--- src/rtl/vga_sram_scanout.sv ---
// vga_sram_scanout
//   VGA scan-out engine. It generates VGA timing and streams RGB565 pixels from
//   an asynchronous external SRAM straight to the DAC, with no CPU in the path.
//   The frame base is latched once per frame, so software can flip pages.
//   Each source pixel can be replicated 2^SCALE_SHIFT times in x and y.
//   bus_free tells the Nios side when it may use the SRAM (during blanking).
//
// Ports
//   CLOCK_50, reset        system clock; asynchronous active-high reset
//   enable                 1 = fetch and display; 0 = black output, syncs keep running
//   fb_base                base word address of the next frame
//   SRAM_ADDR/DQ           read address / read data {R5,G6,B5}
//   SRAM_CE_N/OE_N         low only while fetching; WE_N=1, UB_N=LB_N=0 tied
//   VGA_CLK                pixel clock, rises mid-period
//   VGA_HS/VS/BLANK_N      syncs and blanking, aligned with the colour outputs
//   VGA_SYNC_N             tied 0
//   VGA_R/G/B              8-bit colour
//   bus_free               1 while the engine is not driving the SRAM
//   frame_start            one-cycle pulse when a new frame begins
module vga_sram_scanout #(
  parameter int H_ACTIVE    = 640,
  parameter int H_FP        = 16,
  parameter int H_SYNC      = 96,
  parameter int H_BP        = 48,
  parameter int V_ACTIVE    = 480,
  parameter int V_FP        = 10,
  parameter int V_SYNC      = 2,
  parameter int V_BP        = 33,
  parameter int HS_POL      = 0,
  parameter int VS_POL      = 0,
  parameter int PIX_DIV     = 2,
  parameter int SCALE_SHIFT = 0,
  parameter int ADDR_W      = 20,
  parameter int BASE_ADDR   = 0
) (
  input  logic              CLOCK_50,
  input  logic              reset,
  input  logic              enable,
  input  logic [ADDR_W-1:0] fb_base,
  output logic [ADDR_W-1:0] SRAM_ADDR,
  input  logic [15:0]       SRAM_DQ,
  output logic              SRAM_CE_N,
  output logic              SRAM_OE_N,
  output logic              SRAM_WE_N,
  output logic              SRAM_UB_N,
  output logic              SRAM_LB_N,
  output logic              VGA_CLK,
  output logic              VGA_HS,
  output logic              VGA_VS,
  output logic              VGA_BLANK_N,
  output logic              VGA_SYNC_N,
  output logic [7:0]        VGA_R,
  output logic [7:0]        VGA_G,
  output logic [7:0]        VGA_B,
  output logic              bus_free,
  output logic              frame_start
);

  localparam int H_TOTAL = H_ACTIVE + H_FP + H_SYNC + H_BP;
  localparam int V_TOTAL = V_ACTIVE + V_FP + V_SYNC + V_BP;
  localparam int HW      = $clog2(H_TOTAL);
  localparam int VW      = $clog2(V_TOTAL);
  localparam int DW      = $clog2(PIX_DIV);

  localparam logic [HW-1:0]     H_ACT_L   = HW'(H_ACTIVE);
  localparam logic [HW-1:0]     H_SS_L    = HW'(H_ACTIVE + H_FP);
  localparam logic [HW-1:0]     H_SE_L    = HW'(H_ACTIVE + H_FP + H_SYNC);
  localparam logic [HW-1:0]     H_LAST    = HW'(H_TOTAL - 1);
  localparam logic [VW-1:0]     V_ACT_L   = VW'(V_ACTIVE);
  localparam logic [VW-1:0]     V_SS_L    = VW'(V_ACTIVE + V_FP);
  localparam logic [VW-1:0]     V_SE_L    = VW'(V_ACTIVE + V_FP + V_SYNC);
  localparam logic [VW-1:0]     V_LAST    = VW'(V_TOTAL - 1);
  localparam logic [DW-1:0]     DIV_LAST  = DW'(PIX_DIV - 1);
  localparam logic [DW-1:0]     DIV_HALF  = DW'(PIX_DIV / 2);
  localparam logic [ADDR_W-1:0] LINE_STEP = ADDR_W'(H_ACTIVE >> SCALE_SHIFT);
  localparam logic [ADDR_W-1:0] BASE_L    = ADDR_W'(BASE_ADDR);
  localparam logic [VW-1:0]     REP_MASK  = VW'((1 << SCALE_SHIFT) - 1);
  localparam logic              HS_ACT    = 1'(HS_POL);
  localparam logic              VS_ACT    = 1'(VS_POL);

  function automatic logic [7:0] expand5(input logic [4:0] c);
    return {c, c[4:2]};
  endfunction

  function automatic logic [7:0] expand6(input logic [5:0] c);
    return {c, c[5:4]};
  endfunction

  logic [DW-1:0]     div_cnt, div_next;
  logic              tick;
  logic              vga_clk_q;
  logic [HW-1:0]     h_p0;
  logic [VW-1:0]     v_p0, v_inc;
  logic [ADDR_W-1:0] line_off_p0, base_q, base_sel, addr_next;
  logic              vld_p0, hs_p0, vs_p0, frame_p0, fetch_p0;
  logic              vld_p1, en_p1, hs_p1, vs_p1, ce_n_p1;
  logic [ADDR_W-1:0] addr_p1;
  logic              vld_p2, hs_p2, vs_p2;
  logic [7:0]        r_p2, g_p2, b_p2;

  // Pixel tick divider; VGA_CLK is high for the second half of each tick period
  always_comb begin
    tick     = (div_cnt == DIV_LAST);
    div_next = tick ? '0 : div_cnt + 1'b1;
  end

  always_ff @(posedge CLOCK_50 or posedge reset) begin
    if (reset) begin
      div_cnt   <= '0;
      vga_clk_q <= 1'b0;
    end else begin
      div_cnt   <= div_next;
      vga_clk_q <= (div_next >= DIV_HALF);
    end
  end

  // Stage 0: raster counters and decoded timing
  always_comb begin
    v_inc    = v_p0 + 1'b1;
    vld_p0   = (h_p0 < H_ACT_L) && (v_p0 < V_ACT_L);
    hs_p0    = ((h_p0 >= H_SS_L) && (h_p0 < H_SE_L)) ? HS_ACT : ~HS_ACT;
    vs_p0    = ((v_p0 >= V_SS_L) && (v_p0 < V_SE_L)) ? VS_ACT : ~VS_ACT;
    frame_p0 = (h_p0 == '0) && (v_p0 == '0);
    fetch_p0 = vld_p0 & enable;
    // The first pixel of a frame must already use the base being latched on this tick.
    base_sel  = frame_p0 ? fb_base : base_q;
    addr_next = base_sel + line_off_p0 + ADDR_W'(h_p0 >> SCALE_SHIFT);
  end

  always_ff @(posedge CLOCK_50 or posedge reset) begin
    if (reset) begin
      h_p0        <= '0;
      v_p0        <= '0;
      line_off_p0 <= '0;
      base_q      <= BASE_L;
      frame_start <= 1'b0;
    end else begin
      frame_start <= tick && frame_p0;
      if (tick) begin
        if (frame_p0) base_q <= fb_base;
        if (h_p0 == H_LAST) begin
          h_p0 <= '0;
          if (v_p0 == V_LAST) begin
            v_p0        <= '0;
            line_off_p0 <= '0;
          end else begin
            v_p0 <= v_inc;
            // Advance the line offset only when a new source line starts,
            // so each source line repeats 2^SCALE_SHIFT times.
            if ((v_inc & REP_MASK) == '0) line_off_p0 <= line_off_p0 + LINE_STEP;
          end
        end else begin
          h_p0 <= h_p0 + 1'b1;
        end
      end
    end
  end

  // Stage 1: SRAM address and strobes
  always_ff @(posedge CLOCK_50 or posedge reset) begin
    if (reset) begin
      vld_p1   <= 1'b0;
      en_p1    <= 1'b0;
      hs_p1    <= ~HS_ACT;
      vs_p1    <= ~VS_ACT;
      ce_n_p1  <= 1'b1;
      addr_p1  <= '0;
      bus_free <= 1'b1;
    end else if (tick) begin
      vld_p1   <= vld_p0;
      en_p1    <= enable;
      hs_p1    <= hs_p0;
      vs_p1    <= vs_p0;
      ce_n_p1  <= ~fetch_p0;
      addr_p1  <= addr_next;
      bus_free <= ~fetch_p0;
    end
  end

  // Stage 2: capture read data and drive the DAC
  always_ff @(posedge CLOCK_50 or posedge reset) begin
    if (reset) begin
      vld_p2 <= 1'b0;
      hs_p2  <= ~HS_ACT;
      vs_p2  <= ~VS_ACT;
      r_p2   <= '0;
      g_p2   <= '0;
      b_p2   <= '0;
    end else if (tick) begin
      vld_p2 <= vld_p1;
      hs_p2  <= hs_p1;
      vs_p2  <= vs_p1;
      if (vld_p1 && en_p1) begin
        r_p2 <= expand5(SRAM_DQ[15:11]);
        g_p2 <= expand6(SRAM_DQ[10:5]);
        b_p2 <= expand5(SRAM_DQ[4:0]);
      end else begin
        r_p2 <= '0;
        g_p2 <= '0;
        b_p2 <= '0;
      end
    end
  end

  assign SRAM_ADDR   = addr_p1;
  assign SRAM_CE_N   = ce_n_p1;
  assign SRAM_OE_N   = ce_n_p1;
  assign SRAM_WE_N   = 1'b1;
  assign SRAM_UB_N   = 1'b0;
  assign SRAM_LB_N   = 1'b0;
  assign VGA_CLK     = vga_clk_q;
  assign VGA_HS      = hs_p2;
  assign VGA_VS      = vs_p2;
  assign VGA_BLANK_N = vld_p2;
  assign VGA_SYNC_N  = 1'b0;
  assign VGA_R       = r_p2;
  assign VGA_G       = g_p2;
  assign VGA_B       = b_p2;

endmodule

--- config.mk ---
export PLATFORM = asap7
export DESIGN_NAME = vga_sram_scanout
export DESIGN_NICKNAME = d
export VERILOG_FILES = /design/src/rtl/vga_sram_scanout.sv
export SDC_FILE = /design/constraint.sdc
export NUM_CORES = 1
export LEC_CHECK = 0
export ABC_AREA = 1
export BUFFER_PORTS_ARGS = -buffer_cell BUFx2_ASAP7_75t_R
export CORE_MARGIN = 1.2
export CORE_UTILIZATION = 55
export CORNER = BC
export CTS_CLUSTER_DIAMETER = 25
export DETAILED_ROUTE_END_ITERATION = 10
export GPL_TIMING_DRIVEN = 0
export PLACE_DENSITY_LB_ADDON = 0.08
export SLEW_MARGIN = 20
export SYNTH_ARGS = -nofsm -noshare
export SYNTH_HDL_FRONTEND = slang
export SYNTH_SLANG_ARGS = --single-unit
--- constraint.sdc ---
# times in ps, capacitances in fF
create_clock -name CLOCK_50 -period 470 [get_ports CLOCK_50]
set_input_delay 70.5 -clock CLOCK_50 [delete_from_list [all_inputs] [get_ports CLOCK_50]]
set_output_delay 70.5 -clock CLOCK_50 [all_outputs]
set_load 1 [all_outputs]
==> results by group, run 1 <==
Run status
  • Status: complete, no violations

CTS
  • Clk sinks: 99
  • CTS tree: done
  • Root Driver: BUFx4
  • Clock Latency Late Sink: 51 ps
  • Max clock buf depth: 2
  • Total CTS buffers: 9
  • Hold buffers post-CTS: 0
  • Post_cts resized: 0
  • H-tree depth: 3
  • Clk slew on worst S/H paths: 23 ps
  • Setup bufs post-CTS: 0

Power and ir drop
  • P_leak: 0.0691 uW
  • Peak supply drop: 1.54 mV
  • Pwr dens: 4160 nW/um^2

Drt
  • DR vias/cell: 6.67
  • WL M2: 943 um
  • DRT Pass-1 Iters: 3
  • Vias: 8176
  • Routed Wire Length: 2270 um
  • WL/cell: 1.85 um
  • Post-route ant nets: 0
  • First DRT Iteration DRCs: 97
  • M3 wire len: 1080 um
  • M4 WL: 204 um
  • Post-route DRC: 0

Global routing
  • Grt total ovfl: 0
  • Largest net degree at the start of global routing: 48
  • GRT Total Usage: 10.0%
  • First-pass GRT wire length: 3680 um
  • Number of global-route vias before repair: 7453

Yosys
  • Async SR Flop Fraction: 100%
  • Flops & latches, synth: 99
  • Most frequent cell after synthesis: INVx1
  • Synth Instances: 913
  • Synth cell count leaders: INVx1 (170), NOR2x1 (101), DFFASRHQNx1 (99)
  • Synth area leaders: DFFASRHQNx1 (33%), AOI21x1 (8.7%), OAI21x1 (8.6%), NOR2x1 (7.7%), NAND2x1 (6.7%)
  • Top FF cell, synth: DFFASRHQNx1
  • Synth Warn #: 1
  • Leading area contributor after synthesis: DFFASRHQNx1
  • Yosys top cell area share: 32.9%
  • Area of the mapped netlist: 114 um^2
  • Post-synthesis sequential area ratio: 32.9%
  • Synth cell types: 41
  • Post-synthesis area per instance: 0.125 um^2

Worst setup path
  • Critical path's slowest cell: FAx1
  • Kind of critical path: flop to flop
  • R2R Setup Slk: 24 ps
  • Crit path required time: 507 ps
  • CP top delay family: simple AND/OR/NAND/NOR gates
  • Crit end category: flop
  • Critical path data arrival time: 483 ps
  • Critical path buffers and inverters: 2
  • Max stage delay on crit path: 67 ps
  • Critical Path Fanout Max: 10
  • Crit-path cells: NAND2x1 > NOR2x2 > NAND2x2 > NOR2x2 > BUFx2 > NOR2x1 > AO21x1 > FAx1 > INVx1 > NOR2x1 > OR2x2 > AND2x2 > NAND2x1 > OAI21x1 > XOR2x2 > AO21x2
  • CP Launch Type: flop

Placed design
  • Placement Setup Slack: 26.8 ps
  • Buffers on Ports: 90
  • Post-DP HPWL: 1880 um
  • Placed Cells incl. Taps: 1210
  • Final Wtd Congestion: 0.578

STA
  • Hold Vio Cnt, Final: 0
  • Max Clock Skew: 4.66 ps
  • Slew @ Worst Pin: 90.5 ps
  • Setup TNS: 0 ps
  • Final setup vio count: 0
  • Hold WS: 28.5 ps
  • Worst rel slew slack: 71.7%
  • Fmax: 2.24 GHz
  • RSZ-0062 raised after global routing: no
  • Final period util: 94.8%
  • Period minus WS final: 446 ps
  • Fin. max-slew vios: 0
  • Final worst slack: 24.2 ps

Layout
  • Final Util: 64.7%
  • N_diodes: 0
  • Register area: 37.5 um^2
  • Non-filler cells, final: 1226
  • Final nets: 1160
  • Area of the multi-input gates: 65.2 um^2
  • Number of fillers in the final layout: 1211
  • Fraction of layout cells with a size suffix above 1: 22.0%
  • Area Growth Syn to Fin: 14.3%

Floorplanning
  • Top-level I/O count: 95
  • Core footprint: 202 um^2
  • Starting Density: 56.6%
  • Rows: 52
  • Die width: 16.8 um
  • Die area: 282 um^2
  • Die Ht: 16.8 um

Job
  • Max cap viols: 0

Min path
  • Hold WC Path Type: primary input to asynchronous set/reset pin
## layer usage
layer / track usage [%] / up-vias / share of wire [%]
M7: 0 / - / 0
M6: 0 / 0 / 0
M5: 2.26 / 0 / 2.0
M4: 2.20 / 45 / 9.0
M3: 19.2 / 421 / 47
M2: 25.4 / 4508 / 42
M1: - / 3202 / -
## flip-flops by register name (all words and copies together) (netlist names)
signal       cells
VGA_BLANK_N      1
v_p0            10
div_cnt          1
VGA_HS           1
VGA_G            6
h_p0            10
en_p1            1
SRAM_CE_N        1
frame_start      1
line_off_p0     13
vs_p1            1
vld_p1           1
hs_p1            1
VGA_B            5
VGA_VS           1
SRAM_ADDR       20
VGA_R            5
base_q          20
## path summary, 6_finish.rpt
check,from,to,cells after the start
max,h_p0[6]$_DFFE_PP0P_,SRAM_ADDR[10]$_DFFE_PP0P_,16
min,reset,SRAM_ADDR[3]$_DFFE_PP0P_,2
max reg2reg,h_p0[6]$_DFFE_PP0P_,SRAM_ADDR[10]$_DFFE_PP0P_,16
min reg2reg,SRAM_ADDR[0]$_DFFE_PP0P_,SRAM_ADDR[0]$_DFFE_PP0P_,1
max in group asynchronous,reset,base_q[14]$_DFFE_PP0P_,3
min in group CLOCK_50,fb_base[19],base_q[19]$_DFFE_PP0P_,2
## power breakdown
group	internal [uW]	switching (uW)	leakage, uW
combinational	48.6	66.9	0.0567
sequential	234	8.67	0.0111
clock	72.1	113	0.00130
## per-stage QoR
stage / area, um^2 / total power (uW)
after floorplan: 119 / 335
after global placement: 128 / 363
after detailed placement: 129 / 365
after CTS: 131 / 546
after global routing: 131 / 561
final: 131 / 543
## cell families after synthesis
kind of cell	count (synthesis)	synth area share, %
xor+xnor	33	4.69
fa+ha+maj	4	0.715
buf+inv	215	9.95
simple gates	302	26.6
other cells	2	0.0766
flops	99	32.9
compound gates	258	25.1
## cell usage in the layout (no fill, tap or decap), types with 5 or more instances in the layout
cell         count
NAND2x2         12
NAND3x1         21
BUFx2          120
OA21x2          13
AND2x2          16
AO32x1          16
TIEHIx1        100
NOR2x2          14
NOR2x1         101
AOI21x1         85
AO21x1          49
XOR2x2          27
INVx3            5
INVx1          169
BUFx4            9
NOR3x1           8
OAI21x1         84
AND3x1          29
DFFASRHQNx1     99
NAND2x1         87
## layout make-up
type	count	share of cell area (%)
Timing Repair Buffer	92	5.52
Tie cell	103	3.45
Clock inverter	5	0.324
Sequential cell	99	28.8
Tap cell	104	2.32
Multi-Input combinational cell	597	49.9
Inverter	174	5.95
Buffer	41	2.77
Clock buffer	11	0.972
Note: power is estimated with default switching activity, not from simulation.
==> run 2, diff against run 1 <==
Settings changed: CORE_ASPECT_RATIO set to 1.2.
==> run 2 against run 1 <==
  * Final cell count increased by 0.73%
  * Global-route usage down 0.17 points
  * Setup slack lost 7.8 ps
  * Combinational power about the same
  * Power is 1.1% higher
  * Non-clock buffer count is the same
  * Register-to-register slack lost 8 ps
  * Hold slack worse by 11 ps
  * Sequential power is essentially flat
  * Fmax is 1.7% lower
  * Clock-buffer cell count is 1 higher
  * Sequential share of layout area down 0.077 points
  * Critical endpoint unchanged
  * Largest power group unchanged
  * Highest routed layer unchanged
==> results by group, run 2 (synthesis gave the netlist of run 1 again) <==
CTS
  • CTS tree: done
  • Clk slew on worst S/H paths: 24 ps
  • H-tree depth: 3
  • Max clock buf depth: 2
  • Setup bufs post-CTS: 0
  • Root Driver: BUFx4
  • Clock Latency Late Sink: 51 ps
  • Total CTS buffers: 9
  • Clk sinks: 99
  • Hold buffers post-CTS: 0
  • Post_cts resized: 0

Floorplanning
  • Die Ht: 18.2 um
  • Rows: 57
  • Core footprint: 201 um^2
  • Die area: 283 um^2
  • Die width: 15.6 um
  • Top-level I/O count: 95
  • Starting Density: 56.8%

Power and ir drop
  • Peak supply drop: 2.45 mV
  • Internal power: 366 uW
  • Sw Ratio: 33.4%
  • Pwr dens: 4200 nW/um^2
  • Combinational share of power: 20.9%
  • P_leak: 0.0692 uW
  • Reg power frac: 44.1%
  • Clock power share: 35.0%
  • Tot Pwr: 549 uW
  • Net Sw Power: 183 uW

STA
  • Period minus WS final: 454 ps
  • Final setup vio count: 0
  • Slew @ Worst Pin: 91.2 ps
  • Fin. max-slew vios: 0
  • Max Clock Skew: 4.58 ps
  • Worst rel slew slack: 71.5%
  • Hold Vio Cnt, Final: 0
  • RSZ-0062 raised after global routing: no
  • Final period util: 96.5%
  • Fmax: 2.20 GHz
  • Setup TNS: 0 ps
  • Final worst slack: 16.5 ps

Run status
  • Status: complete, no violations

Worst setup path
  • R2R Setup Slk: 16 ps
  • Critical Path Fanout Max: 10
  • Crit-path cells: NAND2x1 > NOR2x2 > NAND2x2 > NOR2x2 > BUFx2 > NOR2x1 > AO21x1 > FAx1 > INVx1 > NOR2x1 > OR2x2 > AND2x2 > NAND2x1 > OAI21x1 > XOR2x2 > AO21x2
  • Critical path data arrival time: 489 ps
  • CP Launch Type: flop
  • Max stage delay on crit path: 68 ps
  • Critical path's slowest cell: FAx1
  • Crit end category: flop
  • Cells on worst reg2reg path: 16
  • Reg-to-reg endpoint: SRAM_ADDR[10]$_DFFE_PP0P_
  • R2r startpoint: h_p0[6]$_DFFE_PP0P_
  • Crit path required time: 506 ps
  • Kind of critical path: flop to flop

Drt
  • M4 WL: 166 um
  • M3 wire len: 1120 um
  • DRT Pass-1 Iters: 2
  • Post-route ant nets: 0
  • DR vias/cell: 6.58
  • Vias: 8123
  • Post-route DRC: 0
  • WL M2: 890 um
  • First DRT Iteration DRCs: 201
  • Routed Wire Length: 2240 um
  • WL/cell: 1.81 um

Layout
  • Most common cell after layout, fill and taps aside: INVx1
  • Area Growth Syn to Fin: 14.7%
  • Final nets: 1160
  • Number of fillers in the final layout: 1188
  • Commonest non-fill, non-tap cells in the layout: INVx1 (169), BUFx2 (120), NOR2x1 (101)
  • Fraction of layout cells with a size suffix above 1: 21.9%
  • Design area: 131 um^2
  • N_diodes: 0

Placed design
  • Placed Area: 129 um^2
  • Buffers on Ports: 90
  • Placement Setup Slack: 28.1 ps
  • Final Wtd Congestion: 0.588
  • Post-DP HPWL: 1840 um

Global routing
  • GRT Total Usage: 9.86%
  • Number of global-route vias before repair: 7324
  • First-pass GRT wire length: 3610 um
  • Largest net degree at the start of global routing: 48
  • Grt total ovfl: 0

Min path
  • Hold WC Path Type: primary input to asynchronous set/reset pin

Job
  • Max cap viols: 0
-- run 2: cell types whose count changed in the layout (fill, tap and decap cells not counted), sizes merged --
cell,before,now
INV,179,177
BUF,144,145
-- run 2: power by group through the flow --
stage | sequential (uW) | combinational (uW) | clock (uW)
final | 242 | 115 | 192
after global routing | 243 | 122 | 203
after CTS | 243 | 115 | 194
after floorplan | 250 | 85.4 | 0
after detailed placement | 249 | 115 | 0
after global placement | 251 | 112 | 0
-- run 2: routing by layer --
metal  GRT usage [%]  vias to the layer above  part of all wire (%)
M5              2.68                        0                   2.8
M4              1.68                       54                   7.4
M3              20.2                      377                    50
M1                 -                     3202                     -
M6                 0                        0                     0
M2              23.5                     4490                    40
M7                 0                        -                     0
-- run 2: critical path: cells and delay by family (launching register included) --
family / cells / cell delay [ps]
compound gates: 3 / 44
xor+xnor: 1 / 27
fa+ha+maj: 1 / 68
buf+inv: 2 / 60
flops: 1 / 59
simple gates: 9 / 171
-- run 2: per-stage QoR --
stage / cells / util, % / hold slack [ps]
after floorplan: 1014 / - / 37.4
after global placement: 1218 / 63.9 / 39.3
after detailed placement: 1220 / 64.2 / 39.1
after CTS: 1235 / 65.1 / 16.7
after global routing: 1235 / 65.1 / 15.0
final: 1235 / 65.1 / 17.9
-- run 2: layout make-up --
cell class                 instances  area (um^2)  area share (%)
tie                              103         4.51            3.44
inverter                         174         7.77            5.94
buffer                            41         3.62            2.76
tap                              114         3.32            2.54
sequential                        99         37.5            28.7
clock buffer                      12         1.50            1.15
multi-input combinational        597         65.2            49.8
clock inverter                     3        0.248           0.189
timing repair buffer              92         7.20            5.50
-- run 2: worst max path at each step --
stage                              startpoint                         to  depth (start not counted)
after floorplan           h_p0[6]$_DFFE_PP0P_  SRAM_ADDR[10]$_DFFE_PP0P_                         16
after global placement    h_p0[6]$_DFFE_PP0P_  SRAM_ADDR[10]$_DFFE_PP0P_                         16
after detailed placement  h_p0[6]$_DFFE_PP0P_  SRAM_ADDR[10]$_DFFE_PP0P_                         16
after CTS                 h_p0[6]$_DFFE_PP0P_  SRAM_ADDR[10]$_DFFE_PP0P_                         16
after global routing      h_p0[6]$_DFFE_PP0P_  SRAM_ADDR[10]$_DFFE_PP0P_                         16
final                     h_p0[6]$_DFFE_PP0P_  SRAM_ADDR[10]$_DFFE_PP0P_                         16
==> run 3, diff against run 2 <==
Settings changed: ABC_AREA 1 to 0.
==> run 3 against run 2 <==
  * Routed wire length fell by 9.2%
  * Area after synthesis is 9.7% lower
  * Critical path depth rose by 2
  * Hold slack gained 11 ps
  * Sequential cell count stayed put
  * Sequential share of layout area up 2.6 points
  * Sequential power about the same
  * Die area decreased by 8.3%
  * Via count shrank 8.9%
  * Clock power hardly changed
  * Non-clock buffer count rose by 22
  * Cell area decreased by 8.4%
  * Largest power group unchanged
==> results by group, run 3 <==
Yosys
  • Adder-cell share of the synthesized area: 1.56%
  • Post-synthesis area per instance: 0.134 um^2
  • Area of the mapped netlist: 103 um^2
  • Yosys top cell area share: 36.4%
  • Post-synthesis simple-gate area fraction: 23.4%
  • Synth cell count leaders: INVx1 (101), DFFASRHQNx1 (99), AO21x1 (62)
  • Post-synthesis sequential area ratio: 36.4%
  • Leading area contributor after synthesis: DFFASRHQNx1
  • Most frequent cell after synthesis: INVx1
  • Synth Warn #: 1
  • Compound-Gate Fraction of Synth Area: 21.6%
  • Post-synthesis xor/xnor area fraction: 7.79%
  • Synth cell types: 42
  • Async SR Flop Fraction: 100%
  • Main combinational cell family by area after synthesis: simple AND/OR/NAND/NOR gates
  • Top FF cell, synth: DFFASRHQNx1
  • Flops & latches, synth: 99
  • Synth Instances: 772
  • Synth area leaders: DFFASRHQNx1 (36%), XNOR2x2 (5.4%), AO21x1 (5.3%), NOR2x1 (4.3%), INVx1 (4.3%)

Worst setup path
  • Kind of critical path: flop to flop
  • R2R Setup Slk: 15 ps
  • Critical path data arrival time: 492 ps
  • R2r startpoint: v_p0[0]$_DFFE_PP0P_
  • Critical Path Fanout Max: 17
  • Reg-to-reg endpoint: SRAM_ADDR[18]$_DFFE_PP0P_
  • CP Launch Type: flop
  • Crit end category: flop
  • Crit path required time: 507 ps
  • Cells on worst reg2reg path: 18

CTS
  • CTS tree: done
  • H-tree depth: 3
  • Clock Latency Late Sink: 50 ps
  • Clk sinks: 99
  • Total CTS buffers: 9
  • Max clock buf depth: 2
  • Root Driver: BUFx4
  • Clk slew on worst S/H paths: 22 ps

Layout
  • Final Util: 66.2%
  • Fraction of layout cells with a size suffix above 1: 33.9%
  • Commonest non-fill, non-tap cells in the layout: BUFx2 (137), TIEHIx1 (100), INVx1 (100)
  • Final nets: 1021
  • N_diodes: 0
  • Area Growth Syn to Fin: 16.3%
  • Most common cell after layout, fill and taps aside: BUFx2
  • Number of fillers in the final layout: 1050

Drt
  • Post-route DRC: 0
  • WL/cell: 1.86 um
  • WL M2: 872 um
  • Vias: 7396
  • M3 wire len: 974 um
  • Post-route ant nets: 0
  • DRT Pass-1 Iters: 4
  • First DRT Iteration DRCs: 202
  • DR vias/cell: 6.78
  • Routed Wire Length: 2030 um
  • M4 WL: 134 um

STA
  • Period minus WS final: 455 ps
  • Final setup vio count: 0
  • Hold Vio Cnt, Final: 0
  • Hold WS: 29.3 ps
  • Final period util: 96.8%
  • Fin. max-slew vios: 0
  • Max Clock Skew: 4.76 ps
  • Fmax: 2.20 GHz
  • RSZ-0062 raised after global routing: no
  • Worst rel slew slack: 78.8%
  • Slew @ Worst Pin: 67.8 ps

Placed design
  • Post-DP HPWL: 1590 um
  • Buffers on Ports: 90
  • Final Wtd Congestion: 0.587

Floorplanning
  • Core footprint: 181 um^2
  • Die Ht: 17.4 um
  • Top-level I/O count: 95
  • Rows: 54
  • Starting Density: 56.9%
  • Die area: 259 um^2
  • Die width: 14.9 um

Power and ir drop
  • Pwr dens: 4520 nW/um^2
  • P_leak: 0.0659 uW
  • Tot Pwr: 543 uW
  • Peak supply drop: 2.23 mV

Run status
  • Status: complete, no violations

Global routing
  • Largest net degree at the start of global routing: 40
  • First-pass GRT wire length: 3310 um
  • Grt total ovfl: 0
  • GRT Total Usage: 9.70%
  • Number of global-route vias before repair: 6648

Min path
  • Hold WC Path Type: primary input to asynchronous set/reset pin

Job
  • Max cap viols: 0
==> run 3: cell count changes in the layout (fill, tap and decap cells not counted), sizes merged, moves of 30 or more <==
cell	change
AOI21	-63
INV	-74
OR3	+30
NAND2	-65
NOR2	-64
XNOR2	+31
OAI21	-64
==> run 3: stage by stage <==
step / TNS, ps / cell area, um^2 / std cells / setup slack [ps]
CTS: 0 / 120 / 1090 / 17.6
global route: 0 / 120 / 1091 / 0.428
finish: 0 / 120 / 1091 / 15.0
floorplan: 0 / 107 / 873 / 32.8
detailed placement: -2.62 / 118 / 1073 / -2.62
global placement: -0.385 / 117 / 1071 / -0.385
==> run 3: cell type report <==
class / instances / area [um^2] / area share [%]
multi-input combinational: 509 / 56.0 / 46.7
sequential: 99 / 37.5 / 31.3
timing repair buffer: 95 / 7.46 / 6.22
buffer: 60 / 4.94 / 4.12
tie: 103 / 4.51 / 3.76
inverter: 101 / 4.45 / 3.71
tap: 108 / 3.15 / 2.63
clock buffer: 14 / 1.65 / 1.37
clock inverter: 2 / 0.204 / 0.170
==> run 3: critical path: stages, from the launching register on <==
cell and delay [ps]:
DFFASRHQNx1 45, BUFx6f 16, AND4x1 22, AND4x1 25, BUFx6f 20, AND4x1 25
BUFx3 20, NOR2x1 9, AO21x1 19, FAx1 51, INVx1 15, AO31x2 23
NAND2x1 12, OR4x1 25, OA211x2 27, BUFx6f 15, OAI21x1 18, AO211x2 26
OA211x2 19
==> run 3: logic make-up after synthesis <==
| logic type | after synthesis |
|---|---|
| and+or+nand+nor | 260 |
| AOI/OAI and AO/OA | 189 |
| buffers and inverters | 162 |
| DFF | 99 |
| xor gates and xnor gates | 50 |
| adders and majority gates | 10 |
| other | 2 |
==> run 3: power breakdown <==
group | internal [uW] | total [uW] | leakage (uW) | switching [uW]
clock network | 88.1 | 194 | 0.00147 | 106
logic | 51.3 | 107 | 0.0533 | 55.8
registers | 235 | 241 | 0.0111 | 6.78
total | 374 | 543 | 0.0659 | 168
==> run 3: repair_timing <==
item	4_1_cts	5_1_grt
setup buffers	2	1
gates cloned	0	0
resized for setup	1	0
hold buffers	0	0
endpoints found under the setup margin	1	1
endpoints found under the hold margin	0	0
pin swaps	2	2
==> run 3: worst max-delay path by stage <==
stage	endpoint	slack, ps	from
after floorplan	SRAM_ADDR[18]$_DFFE_PP0P_	33	v_p0[1]$_DFFE_PP0P_
after global placement	SRAM_ADDR[18]$_DFFE_PP0P_	-0.4	v_p0[1]$_DFFE_PP0P_
after detailed placement	SRAM_ADDR[18]$_DFFE_PP0P_	-3	v_p0[1]$_DFFE_PP0P_
after CTS	SRAM_ADDR[18]$_DFFE_PP0P_	18	v_p0[0]$_DFFE_PP0P_
after global routing	SRAM_ADDR[18]$_DFFE_PP0P_	0.4	v_p0[0]$_DFFE_PP0P_
final	SRAM_ADDR[18]$_DFFE_PP0P_	15	v_p0[0]$_DFFE_PP0P_
==> run 3: routing by layer <==
layer / part of all wire (%) / vias up / global-route usage [%]
M1: - / 2874 / -
M2: 43 / 4126 / 24.6
M3: 48 / 351 / 18.7
M4: 6.6 / 45 / 1.61
M5: 2.4 / 0 / 2.46
M6: 0 / 0 / 0
M7: 0 / - / 0
